[src/rtl/vga_pkg.sv]
`default_nettype none
// +----------------------------------------------------------------------------+
// | Module   : vga_pkg                                                         |
// | Purpose  : Shared timing constants, sync polarity encodings and a helper   |
// |            that derives region boundaries from an active/porch/sync set.   |
// | Ports    : none (package)                                                  |
// | Revision : 1.0 - initial parametrised release                              |
// +----------------------------------------------------------------------------+
package vga_pkg;

  // Legacy 299x476 timing (384 x 523 total)
  localparam int DEF_H_ACTIVE = 299;
  localparam int DEF_H_FP     = 0;
  localparam int DEF_H_SYNC   = 78;
  localparam int DEF_H_BP     = 7;
  localparam int DEF_V_ACTIVE = 476;
  localparam int DEF_V_FP     = 1;
  localparam int DEF_V_SYNC   = 46;
  localparam int DEF_V_BP     = 0;

  // 640x480 @ 25 MHz preset (800 x 525 total)
  localparam int P640_H_ACTIVE = 640;
  localparam int P640_H_FP     = 16;
  localparam int P640_H_SYNC   = 96;
  localparam int P640_H_BP     = 48;
  localparam int P640_V_ACTIVE = 480;
  localparam int P640_V_FP     = 10;
  localparam int P640_V_SYNC   = 2;
  localparam int P640_V_BP     = 33;

  localparam logic SYNC_ACTIVE_LOW  = 1'b0;
  localparam logic SYNC_ACTIVE_HIGH = 1'b1;

  // Inclusive sync bounds plus the last count value of the axis.
  typedef struct packed {
    int sync_first;
    int sync_last;
    int last;
  } vga_bounds_t;

  function automatic vga_bounds_t vga_bounds(input int active, input int fp,
                                             input int sync, input int bp);
    vga_bounds_t b;
    b.sync_first = active + fp;
    b.sync_last  = active + fp + sync - 1;
    b.last       = active + fp + sync + bp - 1;
    return b;
  endfunction

endpackage
`default_nettype wire

[src/rtl/vga_axis_cnt.sv]
`default_nettype none
// +----------------------------------------------------------------------------+
// | Module   : vga_axis_cnt                                                    |
// | Purpose  : One wrapping timing axis (h or v). Regions in count order:      |
// |            active, front porch, sync, back porch.                          |
// | Ports    : clk, reset     - clock, synchronous active-high reset           |
// |            i_adv          - advance the count by one                       |
// |            o_count        - current count 0..TOTAL-1                       |
// |            o_in_active    - count lies in the active region                |
// |            o_sync_level   - sync line level for the current count          |
// |            o_wrap         - count is at its last value                     |
// | Revision : 1.0 - initial parametrised release                              |
// +----------------------------------------------------------------------------+
module vga_axis_cnt
  import vga_pkg::*;
#(
  parameter int   ACTIVE = DEF_H_ACTIVE,
  parameter int   FP     = DEF_H_FP,
  parameter int   SYNC   = DEF_H_SYNC,
  parameter int   BP     = DEF_H_BP,
  parameter logic POL    = SYNC_ACTIVE_LOW,
  localparam int  TOTAL  = ACTIVE + FP + SYNC + BP,
  localparam int  W      = $clog2(TOTAL)
) (
  input  logic         clk,
  input  logic         reset,
  input  logic         i_adv,
  output logic [W-1:0] o_count,
  output logic         o_in_active,
  output logic         o_sync_level,
  output logic         o_wrap
);

  localparam vga_bounds_t    C_B          = vga_bounds(ACTIVE, FP, SYNC, BP);
  localparam logic [W-1:0]   C_LAST       = W'(C_B.last);
  localparam logic [W-1:0]   C_SYNC_FIRST = W'(C_B.sync_first);
  localparam logic [W-1:0]   C_SYNC_LAST  = W'(C_B.sync_last);
  localparam logic [W-1:0]   C_ACTIVE     = W'(ACTIVE);

  generate
    if (SYNC < 1) begin : g_bad_sync
      $error("vga_axis_cnt: SYNC width must be at least 1");
    end
  endgenerate

  logic [W-1:0] r_count;

  always_ff @(posedge clk) begin
    if (reset) begin
      r_count <= '0;
    end else if (i_adv) begin
      r_count <= (r_count == C_LAST) ? '0 : r_count + W'(1);
    end
  end

  assign o_count      = r_count;
  assign o_wrap       = (r_count == C_LAST);
  assign o_in_active  = (r_count < C_ACTIVE);
  // Inclusive upper bound keeps the compare in range when the sync region
  // ends exactly at TOTAL (zero back porch).
  assign o_sync_level = ((r_count >= C_SYNC_FIRST) && (r_count <= C_SYNC_LAST))
                        ? POL : ~POL;

endmodule
`default_nettype wire

[src/rtl/vga_timing_gen.sv]
`default_nettype none
// +----------------------------------------------------------------------------+
// | Module   : vga_timing_gen                                                  |
// | Purpose  : Parametrised VGA timing generator with pixel-clock divider,     |
// |            registered and mutually aligned sync/position/strobe outputs    |
// |            and a wrapping frame counter.                                   |
// | Ports    : clk, reset   - clock, synchronous active-high reset             |
// |            pix_ce       - high in each clk where a new pixel is presented  |
// |            h_sync/v_sync- syncs at the configured polarity                 |
// |            h_pos/v_pos  - active-area coordinates, 0 outside it            |
// |            vga_enable   - pixel is inside the active area                  |
// |            line_start   - first active pixel of an active line             |
// |            frame_start  - pixel (0,0)                                      |
// |            frame_cnt    - frames completed since reset (wraps)             |
// | Revision : 1.0 - initial parametrised release                              |
// +----------------------------------------------------------------------------+
module vga_timing_gen
  import vga_pkg::*;
#(
  parameter int   H_ACTIVE   = DEF_H_ACTIVE,
  parameter int   H_FP       = DEF_H_FP,
  parameter int   H_SYNC     = DEF_H_SYNC,
  parameter int   H_BP       = DEF_H_BP,
  parameter int   V_ACTIVE   = DEF_V_ACTIVE,
  parameter int   V_FP       = DEF_V_FP,
  parameter int   V_SYNC     = DEF_V_SYNC,
  parameter int   V_BP       = DEF_V_BP,
  parameter logic H_SYNC_POL = SYNC_ACTIVE_LOW,
  parameter logic V_SYNC_POL = SYNC_ACTIVE_LOW,
  parameter int   PIX_DIV    = 1,
  parameter int   FRAME_W    = 8,
  localparam int  H_TOTAL    = H_ACTIVE + H_FP + H_SYNC + H_BP,
  localparam int  V_TOTAL    = V_ACTIVE + V_FP + V_SYNC + V_BP,
  localparam int  H_W        = $clog2(H_TOTAL),
  localparam int  V_W        = $clog2(V_TOTAL),
  localparam int  HP_W       = $clog2(H_ACTIVE),
  localparam int  VP_W       = $clog2(V_ACTIVE)
) (
  input  logic               clk,
  input  logic               reset,
  output logic               pix_ce,
  output logic               h_sync,
  output logic               v_sync,
  output logic [HP_W-1:0]    h_pos,
  output logic [VP_W-1:0]    v_pos,
  output logic               vga_enable,
  output logic               line_start,
  output logic               frame_start,
  output logic [FRAME_W-1:0] frame_cnt
);

  localparam int               DIV_W      = (PIX_DIV > 1) ? $clog2(PIX_DIV) : 1;
  localparam logic [DIV_W-1:0] C_DIV_LAST = DIV_W'(PIX_DIV - 1);

  generate
    if (PIX_DIV < 1) begin : g_bad_div
      $error("vga_timing_gen: PIX_DIV must be at least 1");
    end
  endgenerate

  // Pixel-clock divider; restarts on reset so no partial period follows it.
  logic [DIV_W-1:0] r_div_cnt;
  logic             w_ce;

  assign w_ce = (r_div_cnt == C_DIV_LAST);

  always_ff @(posedge clk) begin
    if (reset) begin
      r_div_cnt <= '0;
    end else begin
      r_div_cnt <= w_ce ? '0 : r_div_cnt + DIV_W'(1);
    end
  end

  logic [H_W-1:0] w_h_cnt;
  logic [V_W-1:0] w_v_cnt;
  logic           w_h_act, w_v_act, w_h_lvl, w_v_lvl, w_h_wrap, w_v_wrap;
  logic           w_active;

  vga_axis_cnt #(
    .ACTIVE (H_ACTIVE), .FP (H_FP), .SYNC (H_SYNC), .BP (H_BP), .POL (H_SYNC_POL)
  ) u_h_cnt (
    .clk          (clk),
    .reset        (reset),
    .i_adv        (w_ce),
    .o_count      (w_h_cnt),
    .o_in_active  (w_h_act),
    .o_sync_level (w_h_lvl),
    .o_wrap       (w_h_wrap)
  );

  vga_axis_cnt #(
    .ACTIVE (V_ACTIVE), .FP (V_FP), .SYNC (V_SYNC), .BP (V_BP), .POL (V_SYNC_POL)
  ) u_v_cnt (
    .clk          (clk),
    .reset        (reset),
    .i_adv        (w_ce & w_h_wrap),
    .o_count      (w_v_cnt),
    .o_in_active  (w_v_act),
    .o_sync_level (w_v_lvl),
    .o_wrap       (w_v_wrap)
  );

  assign w_active = w_h_act & w_v_act;

  logic               r_pix_ce, r_h_sync, r_v_sync;
  logic [HP_W-1:0]    r_h_pos;
  logic [VP_W-1:0]    r_v_pos;
  logic               r_vga_enable, r_line_start, r_frame_start;
  logic [FRAME_W-1:0] r_frame_cnt;

  // Every output is captured from the same counter state on the same edge,
  // so they all describe one pixel. pix_ce marks the clk in which that new
  // pixel is first visible.
  always_ff @(posedge clk) begin
    if (reset) begin
      r_pix_ce      <= 1'b0;
      r_h_sync      <= ~H_SYNC_POL;
      r_v_sync      <= ~V_SYNC_POL;
      r_h_pos       <= '0;
      r_v_pos       <= '0;
      r_vga_enable  <= 1'b0;
      r_line_start  <= 1'b0;
      r_frame_start <= 1'b0;
      r_frame_cnt   <= '0;
    end else begin
      r_pix_ce <= w_ce;
      if (w_ce) begin
        r_h_sync      <= w_h_lvl;
        r_v_sync      <= w_v_lvl;
        r_vga_enable  <= w_active;
        r_h_pos       <= w_active ? w_h_cnt[HP_W-1:0] : '0;
        r_v_pos       <= w_active ? w_v_cnt[VP_W-1:0] : '0;
        r_line_start  <= w_active & (w_h_cnt == '0);
        r_frame_start <= (w_h_cnt == '0) & (w_v_cnt == '0);
        if (w_h_wrap & w_v_wrap) begin
          r_frame_cnt <= r_frame_cnt + FRAME_W'(1);
        end
      end
    end
  end

  assign pix_ce      = r_pix_ce;
  assign h_sync      = r_h_sync;
  assign v_sync      = r_v_sync;
  assign h_pos       = r_h_pos;
  assign v_pos       = r_v_pos;
  assign vga_enable  = r_vga_enable;
  assign line_start  = r_line_start;
  assign frame_start = r_frame_start;
  assign frame_cnt   = r_frame_cnt;

endmodule
`default_nettype wire

[config.mk]
export PLATFORM = asap7
export DESIGN_NAME = vga_timing_gen
export DESIGN_NICKNAME = d
export VERILOG_FILES = /design/src/rtl/vga_pkg.sv /design/src/rtl/vga_axis_cnt.sv /design/src/rtl/vga_timing_gen.sv
export SDC_FILE = /design/constraint.sdc
export NUM_CORES = 1
export LEC_CHECK = 0
export BUFFER_PORTS_ARGS = -buffer_cell BUFx2_ASAP7_75t_R
export CORE_UTILIZATION = 52
export CORNER = WC
export CTS_CLUSTER_SIZE = 24
export DETAILED_ROUTE_END_ITERATION = 10
export PLACE_DENSITY = 0.77
export RECOVER_POWER = 25
export SYNTH_ARGS = -nofsm -noshare
export SYNTH_HDL_FRONTEND = slang
export SYNTH_HIERARCHICAL = 1
export SYNTH_MINIMUM_KEEP_SIZE = 0
export SYNTH_SLANG_ARGS = --single-unit
[constraint.sdc]
# times in ps, capacitances in fF
create_clock -name clk -period 500 [get_ports clk]
set_input_delay 100 -clock clk [delete_from_list [all_inputs] [get_ports clk]]
set_output_delay 100 -clock clk [all_outputs]
set_load 0.5 [all_outputs]
==> flow_summary.json, run 1 <==
{
  "run_status": "complete, but fails checks",
  "violations": "setup timing",
  "path_buf_inv": 2,
  "syn_to_final_growth_pct": 16.2,
  "period_share_pct": 103,
  "period_minus_slack_ps": 514,
  "layout_setup_ws_ps": -14.3,
  "worst_setup_path_end_kind": "register",
  "die_y_um": 10.4,
  "wl_um": 645,
  "critPathArrivalTime_ps": 578,
  "path_cells": "OR2x2 -> OR3x1 -> OR4x1 -> INVx2 -> AND2x4 -> INVx4 -> OR5x2 -> OR3x1 -> AOI21x1",
  "synth-seq-area-share_pct": 41.4,
  "dp.cells": 397,
  "worst_pin_slew_ps": 101,
  "layout-drive-gt1-share_pct": 37.1,
  "gr-total-overflow": 0,
  "io_buffers": 33,
  "synth_top_area_cell": "DFFHQNx1",
  "diodes": 0,
  "rows": 30,
  "drt_iter0_markers": 44,
  "cts.sinks": 52,
  "cts_buffers": 5,
  "fp.dieArea_sq_um": 108,
  "synthTopCellsByCount": "INVx1 (59), DFFHQNx1 (52), AND2x2 (27)",
  "drv_slew": 0,
  "grt_setup_unrepaired": "true",
  "hp-class": "in2reg",
  "core_sq_um": 67.4,
  "critPathSlowestCell": "OR5x2",
  "worst_path_most_repeated_cell": "OR3x1",
  "powerDensity_nw_per_um2": 3680,
  "hold_violations": 0,
  "finish.cell_count_without_fillers": 410,
  "drt_drc_violations_left": 0,
  "async_flop_share_pct": 0,
  "final_cell_area_sq_um": 42.5,
  "synth_area_sq_um": 36.6,
  "path_max_fanout": 8,
  "p_leak_nw": 586,
  "grt_usage_pct": 7.49,
  "layout.nets": 351,
  "grt_pass1_wl_um": 1090,
  "synth-seq-cells": 52,
  "initial_core_util_pct": 54.3,
  "cts_tree": "done",
  "place_area_sq_um": 41.4,
  "yosysTopAreaCellShare_pct": 41.4,
  "place_congestion": 0.557,
  "worstSetupStartpointType": "register",
  "pin_count": 34,
  "ir_worst_vdd_uv": 959,
  "clk_latency_ps": 85,
  "clk_path_buf_depth": 2,
  "clock.fmax_mhz": 1940,
  "synth.area.top_cells": "DFFHQNx1 (41%), INVx1 (7.0%), AND2x2 (6.5%), AO22x1 (6.5%), AND3x1 (4.1%)",
  "grt_max_degree": 23,
  "maxCapViolCount": 0,
  "slew_headroom_pct": 68.5,
  "vias_per_cell": 6.31,
  "netlist_instances": 294,
  "cts_root_buf": "BUFx2",
  "clock_skew_ps": 9.73,
  "ys.flop_type": "DFFHQNx1",
  "critical_path_required_ps": 564,
  "htree_levels": 2,
  "ant_nets": 0,
  "path_class": "reg2reg",
  "ys_warn_count": 34,
  "syn-num-nets": 296,
  "setup_viol": 4,
  "cp_slowest_stage_delay_ps": 100,
  "yosysMostFrequentCell": "INVx1",
  "die_x_um": 10.4,
  "synthDistinctLibCells": 35,
  "wl_per_cell_um": 1.57,
  "dr.pass1.iters": 3,
  "grt_pass1_vias": 2497,
  "hpwl_um": 494,
  "clkTransAtPathRegs_ps": 72,
  "postSynthAreaPerCell_sq_um": 0.125,
  "via_count": 2587,
  "path_delay_family": "simple AND/OR/NAND/NOR gates"
}
==> worst reg2reg max path, stage delays in order, from the launching register on <==
cell and delay [ps]:
DFFHQNx1 96, OR2x2 44, OR3x1 49, OR4x1 65, INVx2 18, AND2x4 32
INVx4 13, OR5x2 100, OR3x1 58, AOI21x1 19
==> metrics by stage <==
stage	hold slack (ps)	TNS, ps	util (%)	power, mW	setup slack, ps
final	51.9	-27.8	63.1	0.157	-14.3
after detailed placement	86.9	0	61.5	0.113	0.101
after global routing	47.0	-52.7	63.1	0.160	-19.8
after floorplan	81.1	-53.3	-	0.111	-18.9
after global placement	86.8	0	61.5	0.113	8.86
after CTS	48.5	-5.91	62.7	0.157	-5.91
==> what timing repair did <==
action / CTS / global route
hold buffers: 0 / 0
gates resized for setup: 1 / 1
pin swaps: 0 / 2
setup buffers: 1 / 4
setup endpoints to repair: 3 / 4
endpoints found under the hold margin: 0 / 0
==> logic make-up (layout without fill, tap and decap cells) <==
group | after synthesis | after routing | share of synthesized area [%]
AO/OA/AOI/OAI | 46 | 46 | 14.8
XOR/XNOR | 8 | 8 | 3.58
flip-flops | 52 | 52 | 41.4
AND/OR/NAND/NOR | 113 | 113 | 29.6
other | 1 | 1 | 0.119
buffers and inverters | 74 | 130 | 10.5
==> path summary, 6_finish.rpt <==
check                           slack (ps)  cells past startpoint                from            endpoint
worst min-delay path                    52                      2               reset  u_v_cnt/o_count[7]
worst min register to register          86                      1        frame_cnt[4]        frame_cnt[4]
worst max-delay path                   -14                      9  u_h_cnt/o_count[1]  u_v_cnt/o_count[7]
worst max register to register         -14                      9  u_h_cnt/o_count[1]  u_v_cnt/o_count[7]
==> cell type report <==
class	instances	area [sq um]
sequential	52	15.2
inverter	60	2.70
tap	60	1.75
tie	1	0.0437
clock buffer	7	0.642
fill	380	24.8
clock inverter	1	0.0729
timing repair buffer	62	4.52
multi-input combinational	167	17.6
==> report_power, final <==
group          switching (mW)  internal (mW)  total, mW
Combinational         0.00611        0.00450     0.0111
Sequential           0.000696         0.0978     0.0986
Clock                  0.0300         0.0169     0.0469
==> state kept, by name (all words and copies together), names as in the netlist, 8 cells and up <==
register	flops
frame_cnt	8
u_h_cnt/o_count	9
h_pos	9
u_v_cnt/o_count	10
v_pos	9
==> per-layer routing <==
metal | track usage (%) | vias up | routed length (um)
M2 | 15.8 | 1377 | 251
M6 | 0 | 0 | 0
M3 | 16.1 | 111 | 332
M7 | 0 | - | 0
M4 | 1.97 | 29 | 38
M1 | - | 1070 | -
M5 | 2.21 | 0 | 23
==> cells in the final DEF, fill, tap and decap left out <==
master / count
TIELOx1: 1
OR3x1: 15
OA21x2: 5
AND5x2: 1
INVx2: 2
OR4x2: 1
OA33x2: 1
OR2x2: 8
OR5x1: 3
NAND2x1: 11
AOI21x1: 5
OR5x2: 2
NOR2x1: 7
AND3x1: 17
AND2x4: 2
AND2x2: 26
NAND3x1: 1
AO21x1: 6
AO22x1: 18
NOR3x1: 2
AND3x2: 2
XOR2x2: 1
OAI21x1: 9
OA211x2: 2
OR4x1: 10
XNOR2x2: 5
XNOR2x1: 2
DFFHQNx1: 52
BUFx2: 68
AND4x1: 1
INVx1: 57
INVx4: 1
BUFx10: 1
AND5x1: 3
INVx3: 1
OR3x2: 1
(Power assumes the default switching activity.)
==> inputs of run 2 (changes only) <==
--- a/config.mk
+++ b/config.mk
@@ -5,7 +5,9 @@
 export SDC_FILE = /design/constraint.sdc
 export NUM_CORES = 1
 export LEC_CHECK = 0
+export ABC_CLOCK_PERIOD_IN_PS = 500
 export BUFFER_PORTS_ARGS = -buffer_cell BUFx2_ASAP7_75t_R
+export CORE_MARGIN = 0.5
 export CORE_UTILIZATION = 52
 export CORNER = WC
 export CTS_CLUSTER_SIZE = 24
==> run 2 against run 1 <==
  * The flow now finishes without violations
  * Core utilization shrank 0.30 points
  * Worst hold slack lost 0.92 ps
  * Fmax grew 4.9%
  * Sequential cell count is the same
  * Design area shrank 0.48%
  * Critical path type unchanged
  * Largest power group unchanged
==> flow_summary.json, run 2 (synthesis gave the netlist of run 1 again) <==
{
  "path_class": "reg2reg",
  "setup_viol": 0,
  "dp_slack_ps": 4.94,
  "layout_setup_ws_ps": 9.57,
  "cts_root_buf": "BUFx2",
  "syn_to_final_growth_pct": 15.6,
  "gr-total-overflow": 0,
  "cp_slowest_stage_delay_ps": 96,
  "die_y_um": 9.39,
  "grt_max_degree": 23,
  "critical_path_required_ps": 564,
  "pin_count": 34,
  "hp-class": "in2reg",
  "via_count": 2568,
  "grt_setup_unrepaired": "true",
  "maxCapViolCount": 0,
  "m2_length_um": 241,
  "layout-drive-gt1-share_pct": 36.4,
  "clock.fmax_mhz": 2040,
  "dr.pass1.iters": 2,
  "fp.dieArea_sq_um": 88.2,
  "worst_setup_path_end_kind": "register",
  "period_share_pct": 98.1,
  "die_x_um": 9.39,
  "cts_buffers": 5,
  "initial_core_util_pct": 54.3,
  "diodes": 0,
  "critPathArrivalTime_ps": 554,
  "cts_tree": "done",
  "period_minus_slack_ps": 490,
  "slew_headroom_pct": 67.7,
  "vias_per_cell": 6.33,
  "p_leak_nw": 585,
  "clkTransAtPathRegs_ps": 70,
  "drv_slew": 0,
  "path_delay_family": "simple AND/OR/NAND/NOR gates",
  "wl_m4_um": 39,
  "hpwl_um": 458,
  "powerDensity_nw_per_um2": 3680,
  "grt_pass1_vias": 2455,
  "largest_reg_flops": 10,
  "grt_usage_pct": 8.98,
  "layout_commonest_cell": "BUFx2",
  "rows": 30,
  "htree_levels": 2,
  "reg2regPathDepth": 9,
  "path_max_fanout": 7,
  "path_depth": 9,
  "hold_violations": 0,
  "worstSetupStartpointType": "register",
  "clk_path_buf_depth": 2,
  "worst_path_most_repeated_cell": "OR3x1",
  "cts.sinks": 52,
  "io_buffers": 33,
  "clk_latency_ps": 86,
  "core_sq_um": 67.4,
  "clock_skew_ps": 9.91,
  "place_congestion": 0.549,
  "ant_nets": 0,
  "dp.cells": 395,
  "grt_pass1_wl_um": 1040,
  "run_status": "finished clean",
  "layout.nets": 347,
  "wl_per_cell_um": 1.51,
  "final_cell_mix": "BUFx2 (62), INVx1 (57), DFFHQNx1 (52)",
  "wl_m3_um": 312,
  "wl_um": 613,
  "path_cells": "OR2x2 -> OR3x1 -> OR4x1 -> INVx2 -> AND2x4 -> INVx4 -> OR5x2 -> OR3x1 -> AOI21x1",
  "drt_iter0_markers": 22,
  "drt_drc_violations_left": 0,
  "hold_depth": 2,
  "ir_worst_vdd_uv": 1140,
  "finish.cell_count_without_fillers": 406,
  "worst_pin_slew_ps": 103,
  "critPathSlowestCell": "OR5x2",
  "path_buf_inv": 2
}
[run 2: cell types whose count changed in the layout (fill, tap and decap cells not counted), sizes merged]
cell | before | now
BUF | 69 | 65
[run 2: final cells by class]
class / count / area, sq um
clock inverters: 1 / 0.0729
multi-input cells: 167 / 17.6
flip-flops and latches: 52 / 15.2
repair buffers: 58 / 4.32
well taps: 60 / 1.75
fillers: 403 / 25.0
tie cells: 1 / 0.0437
inverters: 60 / 2.70
clock buffers: 7 / 0.642
[run 2: layer usage]
metal / part of all wire [%] / GRT usage (%)
M2: 39 / 19.9
M3: 51 / 19.0
M4: 6.4 / 2.15
M5: 3.1 / 2.33
M6: 0 / 0
M7: 0 / 0
[run 2: stage by stage]
step | utilization [%] | cell area (sq um) | total power [mW] | TNS, ps | hold WS [ps]
after floorplan | - | 36.7 | 0.111 | -53.3 | 81.1
after global placement | 61.3 | 41.3 | 0.113 | 0 | 86.6
after detailed placement | 61.3 | 41.3 | 0.113 | 0 | 86.1
after CTS | 62.7 | 42.2 | 0.157 | -2.38 | 50.8
after global routing | 62.8 | 42.3 | 0.160 | -0.409 | 47.2
final | 62.8 | 42.3 | 0.156 | 0 | 51.0
[run 2: path summary, 6_finish.rpt]
| kind | from | end | slack [ps] |
|---|---|---|---|
| worst max-delay path | u_h_cnt/o_count[2] | u_v_cnt/o_count[7] | 10 |
| worst min-delay path | reset | u_v_cnt/o_count[7] | 51 |
| worst max register to register | u_h_cnt/o_count[2] | u_v_cnt/o_count[7] | 10 |
| worst min register to register | frame_cnt[4] | frame_cnt[4] | 83 |
[run 2: power by group]
group | leakage (nW) | switching [mW] | internal [mW]
sequential | 135 | 0.000746 | 0.0978
combinational | 439 | 0.00589 | 0.00426
clock | 11.0 | 0.0297 | 0.0169
[run 2: repair_timing]
action                     4_1_cts  5_1_grt
hold buffers                     0        0
setup buffers                    3        0
pin swaps                        5        1
gates resized for setup          1        4
setup endpoints to repair        3        4
